### src/rtl/ifetch_queue_if.sv
// Fetch-queue bus bundle: instruction-memory read port plus dispatcher-facing head/pop signals.
// master = the fetch queue itself; slave = the environment (imem + dispatcher).
interface ifetch_queue_if;
  logic [31:0] imem_addr;
  logic        imem_rd_en;
  logic [31:0] imem_data;
  logic        dispatch_ren;
  logic        dispatch_jump_branch;
  logic [31:0] dispatch_jmp_branch_addr;
  logic [31:0] ifetch_instruction;
  logic [31:0] ifetch_pc_plus_four;
  logic        ifetch_empty_flag;
  logic        ifetch_full_flag;

  modport master (
    output imem_addr, imem_rd_en, ifetch_instruction, ifetch_pc_plus_four,
           ifetch_empty_flag, ifetch_full_flag,
    input  imem_data, dispatch_ren, dispatch_jump_branch, dispatch_jmp_branch_addr
  );

  modport slave (
    input  imem_addr, imem_rd_en, ifetch_instruction, ifetch_pc_plus_four,
           ifetch_empty_flag, ifetch_full_flag,
    output imem_data, dispatch_ren, dispatch_jump_branch, dispatch_jmp_branch_addr
  );
endinterface

### src/rtl/ifetch_queue.sv
// Sequential fetch + FWFT {instr, PC+4} queue feeding the dispatcher; redirect flushes everything.
// Optional IFQ_BYPASS_EN: head shows the returning imem word directly when the queue is empty.
module ifetch_queue #(
  parameter int          DEPTH    = 4,
  parameter logic [31:0] RESET_PC = 32'h0000_0000
) (
  input logic          clk,
  input logic          rst,
  ifetch_queue_if.master bus
);
  localparam int AW = $clog2(DEPTH);
  localparam int CW = AW + 1;

  logic [31:0]   instr_q [DEPTH];
  logic [31:0]   ppf_q   [DEPTH];
  logic [31:0]   pc, issue_pc;
  logic          inflight;
  logic [AW-1:0] rd_ptr, wr_ptr;
  logic [CW-1:0] count, count_next;
  logic [CW:0]   occ;
  logic          flush, q_empty, bypass, empty, pop, q_pop, fill, wr_en, issue;

  assign flush   = bus.dispatch_jump_branch;
  assign q_empty = (count == '0);

  always_comb begin
    bypass = 1'b0;
`ifdef IFQ_BYPASS_EN
    // Keyed on inflight only so the head never depends combinationally on the redirect input.
    bypass = q_empty && inflight;
`endif
  end

  assign empty = q_empty && !bypass;
  assign pop   = bus.dispatch_ren && !empty;
  assign q_pop = pop && !q_empty;
  assign fill  = inflight && !flush;
  // A bypassed word that is popped the same cycle never lands in the array.
  assign wr_en = fill && !(bypass && pop);

  // Occupancy the queue will have once the outstanding read lands, net of this cycle's pop.
  assign occ        = {1'b0, count} + (CW+1)'(inflight) - (CW+1)'(pop);
  assign issue      = !rst && !flush && (occ < (CW+1)'(DEPTH));
  assign count_next = count + CW'(wr_en) - CW'(q_pop);

  assign bus.imem_addr         = pc;
  assign bus.imem_rd_en        = issue;
  assign bus.ifetch_empty_flag = empty;
  assign bus.ifetch_full_flag  = (count == CW'(DEPTH));

  always_comb begin
    bus.ifetch_instruction  = 32'h0;
    bus.ifetch_pc_plus_four = 32'h0;
    if (bypass) begin
      bus.ifetch_instruction  = bus.imem_data;
      bus.ifetch_pc_plus_four = issue_pc + 32'd4;
    end else if (!q_empty) begin
      bus.ifetch_instruction  = instr_q[rd_ptr];
      bus.ifetch_pc_plus_four = ppf_q[rd_ptr];
    end
  end

  always_ff @(posedge clk or posedge rst) begin
    if (rst) begin
      pc       <= RESET_PC;
      issue_pc <= RESET_PC;
      inflight <= 1'b0;
      rd_ptr   <= '0;
      wr_ptr   <= '0;
      count    <= '0;
    end else if (flush) begin
      pc       <= bus.dispatch_jmp_branch_addr;
      inflight <= 1'b0;
      rd_ptr   <= '0;
      wr_ptr   <= '0;
      count    <= '0;
    end else begin
      if (issue) begin
        pc       <= pc + 32'd4;
        issue_pc <= pc;
      end
      inflight <= issue;
      if (wr_en) wr_ptr <= wr_ptr + 1'b1;
      if (q_pop) rd_ptr <= rd_ptr + 1'b1;
      count <= count_next;
    end
  end

  always_ff @(posedge clk) begin
    if (wr_en) begin
      instr_q[wr_ptr] <= bus.imem_data;
      ppf_q[wr_ptr]   <= issue_pc + 32'd4;
    end
  end
endmodule

### src/flat_wrapper.sv
// flat-port wrapper written by rule: the top's interface ports become plain ports
module ifetch_queue_flat 
#(
  parameter int          DEPTH    = 4,
  parameter logic [31:0] RESET_PC = 32'h0000_0000
)
  (clk, rst, bus_imem_addr, bus_imem_rd_en, bus_ifetch_instruction, bus_ifetch_pc_plus_four, bus_ifetch_empty_flag, bus_ifetch_full_flag, bus_imem_data, bus_dispatch_ren, bus_dispatch_jump_branch, bus_dispatch_jmp_branch_addr);
  ifetch_queue_if bus_i ();
  input logic clk;
  input logic rst;
  output wire logic [$bits(bus_i.imem_addr)-1:0] bus_imem_addr;
  output wire logic [$bits(bus_i.imem_rd_en)-1:0] bus_imem_rd_en;
  output wire logic [$bits(bus_i.ifetch_instruction)-1:0] bus_ifetch_instruction;
  output wire logic [$bits(bus_i.ifetch_pc_plus_four)-1:0] bus_ifetch_pc_plus_four;
  output wire logic [$bits(bus_i.ifetch_empty_flag)-1:0] bus_ifetch_empty_flag;
  output wire logic [$bits(bus_i.ifetch_full_flag)-1:0] bus_ifetch_full_flag;
  input wire logic [$bits(bus_i.imem_data)-1:0] bus_imem_data;
  input wire logic [$bits(bus_i.dispatch_ren)-1:0] bus_dispatch_ren;
  input wire logic [$bits(bus_i.dispatch_jump_branch)-1:0] bus_dispatch_jump_branch;
  input wire logic [$bits(bus_i.dispatch_jmp_branch_addr)-1:0] bus_dispatch_jmp_branch_addr;
  assign bus_imem_addr = bus_i.imem_addr;
  assign bus_imem_rd_en = bus_i.imem_rd_en;
  assign bus_ifetch_instruction = bus_i.ifetch_instruction;
  assign bus_ifetch_pc_plus_four = bus_i.ifetch_pc_plus_four;
  assign bus_ifetch_empty_flag = bus_i.ifetch_empty_flag;
  assign bus_ifetch_full_flag = bus_i.ifetch_full_flag;
  assign bus_i.imem_data = bus_imem_data;
  assign bus_i.dispatch_ren = bus_dispatch_ren;
  assign bus_i.dispatch_jump_branch = bus_dispatch_jump_branch;
  assign bus_i.dispatch_jmp_branch_addr = bus_dispatch_jmp_branch_addr;
  ifetch_queue #(.DEPTH(DEPTH), .RESET_PC(RESET_PC)) u_core (.clk(clk), .rst(rst), .bus(bus_i));
endmodule
### config.mk
export PLATFORM = ihp-sg13g2
export DESIGN_NAME = ifetch_queue_flat
export DESIGN_NICKNAME = d
export VERILOG_FILES = /design/src/rtl/ifetch_queue_if.sv /design/src/rtl/ifetch_queue.sv /design/src/flat_wrapper.sv
export SDC_FILE = /design/constraint.sdc
export NUM_CORES = 1
export LEC_CHECK = 0
export ABC_AREA = 1
export BUFFER_PORTS_ARGS = -buffer_cell sg13g2_buf_2
export CAP_MARGIN = 30
export CORE_ASPECT_RATIO = 1.1
export CORE_MARGIN = 25
export CORE_UTILIZATION = 50
export DETAILED_ROUTE_END_ITERATION = 10
export GPL_ROUTABILITY_DRIVEN = 0
export PLACE_DENSITY = 0.72
export SYNTH_ARGS = -nofsm -noshare
export SYNTH_HDL_FRONTEND = slang
export SYNTH_SLANG_ARGS = --single-unit
export TNS_END_PERCENT = 10
### constraint.sdc
create_clock -name clk -period 2.6 [get_ports clk]
set_input_delay 0.52 -clock clk [delete_from_list [all_inputs] [get_ports clk]]
set_output_delay 0.52 -clock clk [all_outputs]
set_load 0.02 [all_outputs]
* Yosys cells after proc, flatten, opt, wreduce, memory -nomap -nowiden
Memory sizes are Yosys's and may differ from the RTL's. Cells that the tools add are included.
Storage, ports and cells: RAM bits 256, output and inout port bits 99, logic and storage cells 44, bits in registers 72, memories kept 2
Operators by class: order comparisons 1, equal/unequal tests 1, reduce and logical (&&, ||, !) cells 13, add/sub/neg operators 8, bitwise operators 1, multiplexer cells 12
Memory list:
- u_core.instr_q | words 4, bits a word 32, rd ports 1, clocked after memory_dff 0, write ports 1, line ifetch_queue.sv:14 | logic [31:0] instr_q [DEPTH];
- u_core.ppf_q | words 4, bits a word 32, rd ports 1, clocked after memory_dff 0, write ports 1, line ifetch_queue.sv:15 | logic [31:0] ppf_q [DEPTH];
Operator list (count):
- 2-to-1 mux 32 bit | 4
- adder 32 x 3 -> 32 bit, second input constant | 2
- 2-to-1 mux 2 bit | 4
- nonzero test 2 bit | 3
- logical AND 1 bit | 5
- adder 2 x 1 -> 2 bit, second input constant | 2
- adder 3 x 1 -> 4 bit | 1
- < comparator 4 x 3 -> 1 bit, second input constant | 1
- subtractor 4 x 1 -> 4 bit | 1
- adder 3 x 1 -> 3 bit | 1
- equality test 3 bit, second input constant | 1
- logical NOT 1 bit | 3
- logical NOT 3 bit | 1
- 2-to-1 mux 1 bit | 3
- 2-to-1 mux 3 bit | 1
- subtractor 3 x 1 -> 3 bit | 1
- AND reduction 2 bit | 1
- NOT 1 bit | 1

* Logic depth before layout (Yosys ltp)
Gate-level depths: netlist of the first run.
word-level depth 8, depth in mapped cells 21, gate-level depth less buffers 20

* Worst setup path before layout of the first run
Ideal clock, no wire load.
path type register -> register, from reg u_core.pc[2], in the netlist u_core.bus.imem_addr[2], to reg u_core.pc[31], in the netlist u_core.bus.imem_addr[31], cell stages (with the launch flop) 22, data required time 2.481 ns, slack 0.325 ns, arrival 2.156 ns, buffers on the path 1, path through dfrbpq_1 -> nand2_1 -> nor2_2 -> nand2_2 -> nor2_2 -> nand2_2 -> nor2_1 -> nand2_2 -> nor2_2 -> nand4_1 -> buf_2 -> nor3_2 -> nand4_1 -> nor2_2 -> nand2_1 -> nor2_2 -> nand3_1 -> nor3_2 -> nand2_1 -> nand2b_1 -> nand3_1 -> nand2_1
Between the ends: longest elaborated chain between the ends 3
Ends and longest elaborated chain:
- start, declared | line ifetch_queue.sv:16 | logic [31:0] pc, issue_pc;
- start signal, assigned | line ifetch_queue.sv:72 | pc <= bus.dispatch_jmp_branch_addr;
- start signal, assigned | line ifetch_queue.sv:79 | pc <= pc + 32'd4;
- adder 32 x 3 -> 32 bit | line ifetch_queue.sv:79
- 2-to-1 mux 32 bit | line ifetch_queue.sv:78 | if (issue) begin
- 2-to-1 mux 32 bit | line ifetch_queue.sv:71 | end else if (flush) begin
Every way passes these cells. The select of a mux whose other input is x is not followed. A chain may end at the register's enable or synchronous reset.

* Worst setup path after layout of the first run
from reg u_core.issue_pc[2], to mem u_core.ppf_q[1][30]
Between the ends: longest elaborated chain between the ends 1
Ends and longest elaborated chain:
- start, declared | line ifetch_queue.sv:16
- start signal, assigned | line ifetch_queue.sv:80 | issue_pc <= pc;
- adder 32 x 3 -> 32 bit
- end, declared | line ifetch_queue.sv:15
Every way passes these cells.

==> reports/metrics.csv, run 1 <==
stage;metric;value;unit
worst_setup_path;cp_data_arrival_time;2.60;ns
placement;port-buffer-count;166;
clocking;cts-hold-fix-buffers;0;
global_route;grt_pass1_vias;13370;
worst_setup_path;crit_chain;nand2_2 -> nor3_2 -> nand4_1 -> nor3_2 -> nand4_1 -> buf_2 -> nor3_2 -> nand4_1 -> nor3_2 -> nand4_1 -> nor3_2 -> nand2_1 -> xor2_1 -> buf_2 -> a21oi_1;
worst_setup_path;critPathKind;reg -> reg;
timing;hold_ws;0.2853;ns
worst_setup_path;cp-startpoint;u_core.issue_pc[2];
synthesis;synthMuxAreaShare;2.363;%
global_route;antenna_found_initial;0;
clocking;cts_root_buf;buf_8;
timing;finalSetupViolations;0;
floorplan;nWellTaps;0;
power;vdd_drop_max;11.25;mV
worst_setup_path;cp_max_fo;6;
drt;drtAntennaViolNets;0;
run_status;outcome;completed;
cells_and_area;n_antenna_cell;0;
drt;totalWireLength;54.39;mm
drt;drc;0;
synthesis;synth_seq_cells;328;
worst_setup_path;critPathRequiredTime;2.78;ns
synthesis;synth_cell_type_count;27;
cells_and_area;area_growth_syn_to_layout;22.79;%
timing;fin_skew;0.009803;ns
clocking;clock_latency;0.32;ns
cells_and_area;nNetsFinal;2429;
job;drv_cap;0;
power;p_leak;1.495;µW
worst_setup_path;r2r_start;u_core.issue_pc[2];
synthesis;synth_comb_area_leader;compound AO/OA/AOI/OAI gates;
drt;first_pass_iters;5;
drt;drt-wirelength-per-cell;22.99;µm
floorplan;fp-row-count;65;
synthesis;synth_compound_area_share;17.00;%
clocking;cts_buffer_depth;3;
drt;drtIter0Drc;692;
worst_setup_path;slowest_stage;dfrbpq_2;
global_route;grt_pass1_wl;85.44;mm
worst_setup_path;r2r_slack;0.18;ns
worst_setup_path;cp-start-kind;flip-flop;
timing;drv_fanout;0;
timing;rsz0062_at_grt;true;
hold_path;hp-start;u_core.instr_q[1][18];
timing;fin_crit_sh;92.90;%
drt;drt-vias-per-instance;5.491;
timing;max-slew-margin-rel;88.43;%
power;totalPowerFinal;18770;µW
synthesis;ys.flop_type;dfrbpq_1;
floorplan;ioPinCount;167;
synthesis;seq_area_frac_synth;56.25;%
synthesis;syn_area;28570;µm²
synthesis;yosys.area.top_type;dfrbpq_1;
timing;maxSlewViolCount;0;
clocking;cts.sinks;328;
power;power_density;535.1;nW/µm²
worst_setup_path;cp_num_buf_inv;2;
timing;finalHoldViolCount;0;
synthesis;yosys.area.top_type_share;56.25;%
synthesis;synthCells;1794;
worst_setup_path;endpoint_kind;flip-flop;
global_route;grt_max_degree;9;
timing;min_period;2.415;ns
timing;tns;0;ns
synthesis;synth_warnings;1;
timing;worst_pin_slew;0.2902;ns
synthesis;synth_common_cells;dfrbpq_1 (328), o21ai_1 (278), nand2_1 (235);
clocking;clkTransAtPathRegs;0.03;ns
floorplan;dieArea;83560;µm²
synthesis;synth_xor_area_share;1.982;%
synthesis;yosys-top-cells-area;dfrbpq_1 (56%), o21ai_1 (8.8%), a21oi_1 (7.4%), nand2_1 (6.0%), inv_1 (3.5%);
worst_setup_path;crit_path_max_incr_delay;0.22;ns
global_route;grt_remaining_overflow;0;
cells_and_area;drive_gt1_share;11.54;%
worst_setup_path;cp_top_family;simple AND/OR/NAND/NOR gates;
synthesis;yosysMostFrequentCell;dfrbpq_1;
floorplan;die_y;300.7;µm
placement;dp_hpwl;42.19;mm
synthesis;synth-simple-area-share;15.62;%
floorplan;start_util;51.21;%
floorplan;die_w;277.9;µm
clocking;h-tree-depth;3;
clocking;cts_tree;done;
timing;maxClockFrequency;414.0;MHz
drt;dr_total_vias;12990;
worst_setup_path;path_common_cell;nor3_2;
hold_path;hold_path_class;reg -> reg;
global_route;gr-usage-all-layers;8.407;%
clocking;numCtsBuffers;50;
synthesis;avgSynthCellArea;15.92;µm²
floorplan;core;55780;µm²
## stage by stage
step / setup slack (ns) / util, % / std cells / instance area, µm²
after global placement: 0.2057 / 58.34 / 2292 / 32540
final: 0.1845 / 62.89 / 2366 / 35080
after global routing: -0.03753 / 62.89 / 2366 / 35080
after floorplan: 0.3252 / - / 2049 / 30420
after CTS: 0.02476 / 62.62 / 2349 / 34930
after detailed placement: 0.03838 / 58.34 / 2292 / 32540
## registers in the layout (all words and copies together), names as in the netlist
register              count
u_core.bus.imem_addr     32
u_core.ppf_q            128
u_core.inflight           1
u_core.instr_q          128
u_core.count              3
u_core.rd_ptr             2
u_core.issue_pc          32
u_core.wr_ptr             2
## final timing paths
check,depth (start not counted),endpoint
worst max-delay path,15,u_core.ppf_q[1][30]
worst min-delay path,2,u_core.instr_q[1][18]
min in group asynchronous,2,u_core.bus.imem_addr[15]
worst max register to register,15,u_core.ppf_q[1][30]
max in group asynchronous,4,u_core.bus.imem_addr[6]
worst min register to register,2,u_core.instr_q[1][18]
## placed cells by master, fill, tap and decap left out, types with 3 or more instances in the layout
cell / netlist / final
buf_16: 0 / 48
xor2_1: 8 / 8
dfrbpq_1: 328 / 325
o21ai_1: 278 / 278
nor2_2: 5 / 6
nand4_1: 8 / 8
mux2_1: 35 / 35
nand2b_1: 94 / 94
a21oi_1: 232 / 232
nand3_1: 77 / 77
nand2_1: 235 / 233
a22oi_1: 20 / 20
nor3_1: 11 / 11
nor3_2: 7 / 7
tiehi: 1 / 256
buf_2: 1 / 187
buf_8: 1 / 11
xnor2_1: 31 / 31
dfrbpq_2: 0 / 3
nor2_1: 98 / 97
buf_1: 123 / 194
nand2_2: 5 / 7
nor2b_1: 3 / 3
inv_1: 185 / 185
## layer usage
| layer | vias up | track usage, % | routed length [µm] |
|---|---|---|---|
| Metal5 | - | 0 | 20 |
| Metal4 | 4 | 0 | 607 |
| Metal3 | 153 | 14.00 | 24930 |
| Metal2 | 5796 | 20.23 | 28830 |
| Metal1 | 7039 | - | - |
## worst reg2reg max path: stages (launching register included)
cell,delay (ns)
dfrbpq_2,0.22
nand2_2,0.09
nor3_2,0.12
nand4_1,0.20
nor3_2,0.13
nand4_1,0.14
buf_2,0.12
nor3_2,0.14
nand4_1,0.20
nor3_2,0.13
nand4_1,0.19
nor3_2,0.21
nand2_1,0.10
xor2_1,0.12
buf_2,0.10
a21oi_1,0.07
## kinds of logic (layout without fill, tap and decap cells)
group,after synthesis,in the layout
AOI/OAI and AO/OA,531,531
xor gates and xnor gates,39,39
buffers and inverters,310,627
DFF,328,328
muxes,37,37
other,1,256
and+or+nand+nor,548,548
## report_power, final
part	switching, µW	total [µW]	internal [µW]
clock network	1480	4400	2920
registers	594	9670	9070
logic	2890	4710	1820
total	4960	18800	13800
## final cells by class
type / count / area, µm²
Clock buffer: 57 / 2390
Fill cell: 2874 / 20700
Inverter: 185 / 1007
Multi-Input combinational cell: 1155 / 10570
Sequential cell: 328 / 16070
Tie cell: 256 / 1858
Timing Repair Buffer: 385 / 3181
## timing repair
item                                    CTS  global route
endpoints found under the setup margin    0            34
resized for setup                         0             8
setup buffers                             0            17
Note: power is estimated with default switching activity, not from simulation.
==> inputs of run 2 (changes only) <==
REMOVE_ABC_BUFFERS = 1   (was default)
clock period = 3 ns   (was 2.6 ns; I/O delays follow)
==> reports/metrics.csv, run 2 (same netlist as run 1, synthesis figures left out) <==
stage;metric;value;unit
run_status;outcome;completed;
power;p_sw;4328;µW
clocking;cts_root_buf;buf_8;
cells_and_area;final_cells;2343;
worst_setup_path;cp_max_fo;6;
drt;metal4_length;732;µm
global_route;gr-usage-all-layers;8.569;%
cells_and_area;top_regs;u_core.instr_q x128, u_core.ppf_q x128;
placement;dp.cells;2280;
timing;fin_crit_sh;89.72;%
timing;finalHoldViolCount;0;
floorplan;die_w;277.9;µm
power;p_leak;1.517;µW
global_route;grt_remaining_overflow;0;
floorplan;dieArea;83560;µm²
cells_and_area;area_growth_syn_to_layout;22.05;%
clocking;numCtsBuffers;50;
worst_setup_path;critPathKind;reg -> reg;
power;netSwitchingFraction;26.59;%
drt;drt-vias-per-instance;5.568;
timing;min_period;2.691;ns
placement;pre_cts_ws;0.2557;ns
floorplan;die_y;300.7;µm
drt;first_pass_iters;5;
global_route;antenna_found_initial;0;
timing;fin_skew;0.006287;ns
worst_setup_path;endpoint_kind;flip-flop;
drt;dr_total_vias;13050;
cells_and_area;final_area;34870;µm²
power;combPwrFrac;25.1;%
worst_setup_path;cp-startpoint;u_core.issue_pc[2];
placement;dpl-instance-area;32430;µm²
drt;drtIter0Drc;592;
clocking;cts_tree;done;
worst_setup_path;cp_data_arrival_time;2.88;ns
power;vdd_drop_max;14.79;mV
drt;wl_metal3;25.27;mm
timing;maxSlewViolCount;0;
placement;port-buffer-count;166;
cells_and_area;drive_gt1_share;10.93;%
drt;drt-wirelength-per-cell;23.78;µm
floorplan;start_util;51.21;%
floorplan;fp-row-count;65;
power;p_int;11950;µW
clocking;cts.sinks;328;
timing;rsz0062_at_grt;true;
placement;dp_hpwl;43.40;mm
drt;wl_metal2;29.72;mm
job;drv_cap;0;
power;p_seq_share;51.5;%
drt;drc;0;
clocking;h-tree-depth;3;
timing;maxClockFrequency;371.5;MHz
clocking;cts_buffer_depth;3;
worst_setup_path;critPathRequiredTime;3.19;ns
timing;drv_fanout;0;
clocking;clkTransAtPathRegs;0.03;ns
drt;totalWireLength;55.72;mm
power;power_density;466.9;nW/µm²
cells_and_area;final_common_cell;dfrbpq_1;
global_route;grt_max_degree;9;
timing;tns;0;ns
worst_setup_path;cp-start-kind;flip-flop;
hold_path;hp-start;u_core.instr_q[1][11];
timing;hold_ws;0.2876;ns
clocking;clock_latency;0.32;ns
timing;worst_slack;0.3085;ns
global_route;grt_pass1_vias;13370;
global_route;grt_pass1_wl;86.49;mm
cells_and_area;final_cell_mix;dfrbpq_1 (328), o21ai_1 (278), tiehi (256), nand2_1 (235), a21oi_1 (232);
floorplan;ioPinCount;167;
floorplan;core;55780;µm²
drt;drtAntennaViolNets;0;
power;power_frac_clock;23.5;%
timing;max-slew-margin-rel;82.36;%
timing;worst_pin_slew;0.4423;ns
worst_setup_path;r2r_start;u_core.issue_pc[2];
hold_path;hold_path_class;reg -> reg;
floorplan;nWellTaps;0;
timing;finalSetupViolations;0;
cells_and_area;n_antenna_cell;0;
cells_and_area;nNetsFinal;2406;
-- run 2: final timing paths --
| check | end | slack [ns] | depth (start not counted) |
|---|---|---|---|
| max | u_core.ppf_q[1][30] | 0.31 | 14 |
| min | u_core.instr_q[1][11] | 0.29 | 2 |
| max reg2reg | u_core.ppf_q[1][30] | 0.31 | 14 |
| min reg2reg | u_core.instr_q[1][11] | 0.29 | 2 |
| max in group asynchronous | u_core.rd_ptr[0] | 1.75 | 4 |
| min in group asynchronous | u_core.bus.imem_addr[5] | 0.68 | 2 |
-- run 2: per-layer routing --
layer | global-route usage [%] | vias up | part of all wire (%)
Metal1 | - | 6996 | -
Metal2 | 20.87 | 5890 | 53
Metal3 | 14.08 | 159 | 45
Metal4 | 0 | 0 | 1.3
Metal5 | 0 | - | 0
-- run 2: cell type report --
class | instances | area, µm²
timing repair buffer | 362 | 2983
inverter | 185 | 1007
clock buffer | 57 | 2390
tie | 256 | 1858
sequential | 328 | 16070
fill | 2854 | 20920
multi-input combinational | 1155 | 10560
-- run 2: power groups by stage --
stage	clock [µW]	sequential, µW	combinational (µW)
after floorplan	0	8380	2620
after global placement	0	8370	4030
after detailed placement	0	8420	4100
after CTS	3850	8380	4140
after global routing	4010	8490	4580
final	3820	8380	4080
-- run 2: repair_timing --
item | 4_1_cts | 5_1_grt
hold buffers | 0 | 0
endpoints found under the setup margin | 0 | 14
setup buffers | 0 | 6
gates resized for setup | 0 | 0
-- run 2: metrics by stage --
stage / power, µW / utilization [%]
2_1_floorplan: 11000 / -
3_3_place_gp: 12410 / 58.13
3_5_place_dp: 12530 / 58.13
4_1_cts: 16370 / 62.42
5_1_grt: 17080 / 62.50
6_report: 16280 / 62.50
-- run 2: critical path: stages, from the launching register on --
cell and delay, ns:
dfrbpq_1 0.24, nand2_2 0.11, nor3_2 0.13, nand4_1 0.23
nor3_2 0.19, nand4_1 0.15, buf_2 0.12, nor3_2 0.13
nand4_1 0.26, nor3_2 0.15, nand4_1 0.25, nor3_2 0.21
nand2_1 0.10, xor2_1 0.17, a21oi_1 0.10
==> inputs of run 3 (changes only) <==
CORE_MARGIN = default   (was 25)
SETUP_SLACK_MARGIN = 0.1   (was default)
SKIP_CTS_REPAIR_TIMING = 1   (was default)
==> reports/metrics.csv, run 3 (same netlist as run 1, synthesis figures left out) <==
stage;metric;value;unit
clocking;cts_tree;done;
worst_setup_path;cp-start-kind;flip-flop;
timing;rsz0062_at_grt;true;
placement;pre_cts_ws;0.2868;ns
placement;port-buffer-count;166;
drt;drt-vias-per-instance;5.496;
timing;fin_crit_sh;87.65;%
global_route;grt_max_degree;9;
worst_setup_path;cp_max_fo;6;
drt;drtAntennaViolNets;0;
floorplan;nWellTaps;0;
clocking;clkTransAtPathRegs;0.03;ns
timing;min_period;2.630;ns
clocking;cts_root_buf;buf_8;
hold_path;hold_path_class;reg -> reg;
floorplan;dieArea;75110;µm²
job;drv_cap;0;
cells_and_area;drive_gt1_share;10.74;%
worst_setup_path;r2r_slack;0.37;ns
clocking;clock_latency;0.32;ns
timing;maxSlewViolCount;0;
power;vdd_drop_max;11.37;mV
hold_path;hp-start;u_core.issue_pc[18];
worst_setup_path;critPathKind;reg -> reg;
worst_setup_path;r2r_start;u_core.issue_pc[2];
floorplan;ioPinCount;167;
floorplan;die_w;262.9;µm
timing;worst_slack;0.3704;ns
clocking;numCtsBuffers;50;
cells_and_area;postLayoutCoreUtil;62.41;%
placement;dp_hpwl;41.20;mm
worst_setup_path;cp_data_arrival_time;2.82;ns
worst_setup_path;r2r.worst_path.cells;14;
timing;worst_pin_slew;0.4365;ns
worst_setup_path;endpoint_kind;flip-flop;
floorplan;fp-row-count;65;
floorplan;start_util;51.10;%
worst_setup_path;regToRegEndpoint;u_core.ppf_q[1][30];
global_route;antenna_found_initial;0;
global_route;grt_pass1_wl;83.96;mm
hold_path;whs_endpoint;u_core.issue_pc[18];
cells_and_area;final_common_cell;dfrbpq_1;
hold_path;whs_path_depth;2;
floorplan;core;55900;µm²
timing;maxClockFrequency;380.3;MHz
global_route;gr-usage-all-layers;9.170;%
worst_setup_path;critPathRequiredTime;3.19;ns
cells_and_area;nNetsFinal;2410;
timing;finalSetupViolations;0;
power;totalPowerFinal;16200;µW
timing;max-slew-margin-rel;82.59;%
clocking;cts.sinks;328;
cells_and_area;nFillCells;2874;
cells_and_area;final_cell_mix;dfrbpq_1 (328), o21ai_1 (278), tiehi (256), nand2_1 (235), a21oi_1 (232);
global_route;grt_remaining_overflow;0;
cells_and_area;area_growth_syn_to_layout;22.13;%
drt;drc;0;
cells_and_area;n_antenna_cell;0;
drt;totalWireLength;53.01;mm
global_route;grt_pass1_vias;13270;
drt;drtIter0Drc;507;
clocking;h-tree-depth;3;
clocking;cts_buffer_depth;3;
floorplan;die_y;285.7;µm
timing;drv_fanout;0;
cells_and_area;top_regs;u_core.instr_q x128, u_core.ppf_q x128;
power;power_density;464.2;nW/µm²
timing;fin_skew;0.009173;ns
timing;finalHoldViolCount;0;
drt;drt-wirelength-per-cell;22.58;µm
drt;dr_total_vias;12900;
cells_and_area;final_area;34890;µm²
power;p_leak;1.518;µW
run_status;outcome;completed;
drt;first_pass_iters;5;
placement;dpl-instance-area;32470;µm²
-- run 3: cell count changes in the layout (fill, tap and decap cells not counted), sizes merged --
cell	previous run	this run
buf	419	423
-- run 3: metrics by stage --
stage	cells	setup TNS (ns)	hold WS (ns)
floorplan	1924	-294.07	0.2657
global placement	2288	0	0.2756
detailed placement	2288	0	0.2788
CTS	2345	0	0.2874
global route	2347	0	0.2970
finish	2347	0	0.2854
-- run 3: worst max-delay path, cell delays in order (launching register included) --
cell and delay (ns):
dfrbpq_1 0.24, nand2_2 0.10, nor3_2 0.12, nand4_1 0.13, buf_4 0.11, nor3_2 0.11, nand4_1 0.26, nor3_2 0.19
nand4_1 0.28, nor3_2 0.16, nand4_1 0.23, nor3_2 0.19, nand2_1 0.10, xor2_1 0.17, a21oi_1 0.10
-- run 3: layout make-up --
type | instances | area (µm²) | share of cell area, %
tie cells | 256 | 1858 | 5.325
inverters | 185 | 1007 | 2.886
clock buffers | 57 | 2390 | 6.849
multi-input cells | 1155 | 10570 | 30.29
repair buffers | 366 | 2999 | 8.596
flip-flops and latches | 328 | 16070 | 46.06
-- run 3: worst max path at each step --
stage | startpoint | to | slack, ns
after CTS | u_core.issue_pc[2] | u_core.ppf_q[1][30] | 0.27
after global placement | u_core.issue_pc[2] | u_core.ppf_q[1][30] | 0.40
final | u_core.issue_pc[2] | u_core.ppf_q[1][30] | 0.37
after detailed placement | u_core.issue_pc[2] | u_core.ppf_q[3][29] | 0.29
after floorplan | u_core.count[1] | u_core.bus.imem_addr[13] | -2.47
after global routing | u_core.issue_pc[2] | u_core.ppf_q[1][30] | 0.07
-- run 3: where the power goes --
part / total (µW) / internal (µW) / switching, µW
registers: 8360 / 7860 / 498
clock network: 3800 / 2530 / 1270
logic: 4030 / 1560 / 2480
-- run 3: layer usage --
layer / vias to the layer above / track usage, % / wire length [µm]
Metal5: - / 0 / 0
Metal4: 0 / 0.04597 / 904
Metal3: 161 / 15.03 / 24110
Metal2: 5735 / 22.29 / 27990
Metal1: 7002 / - / -
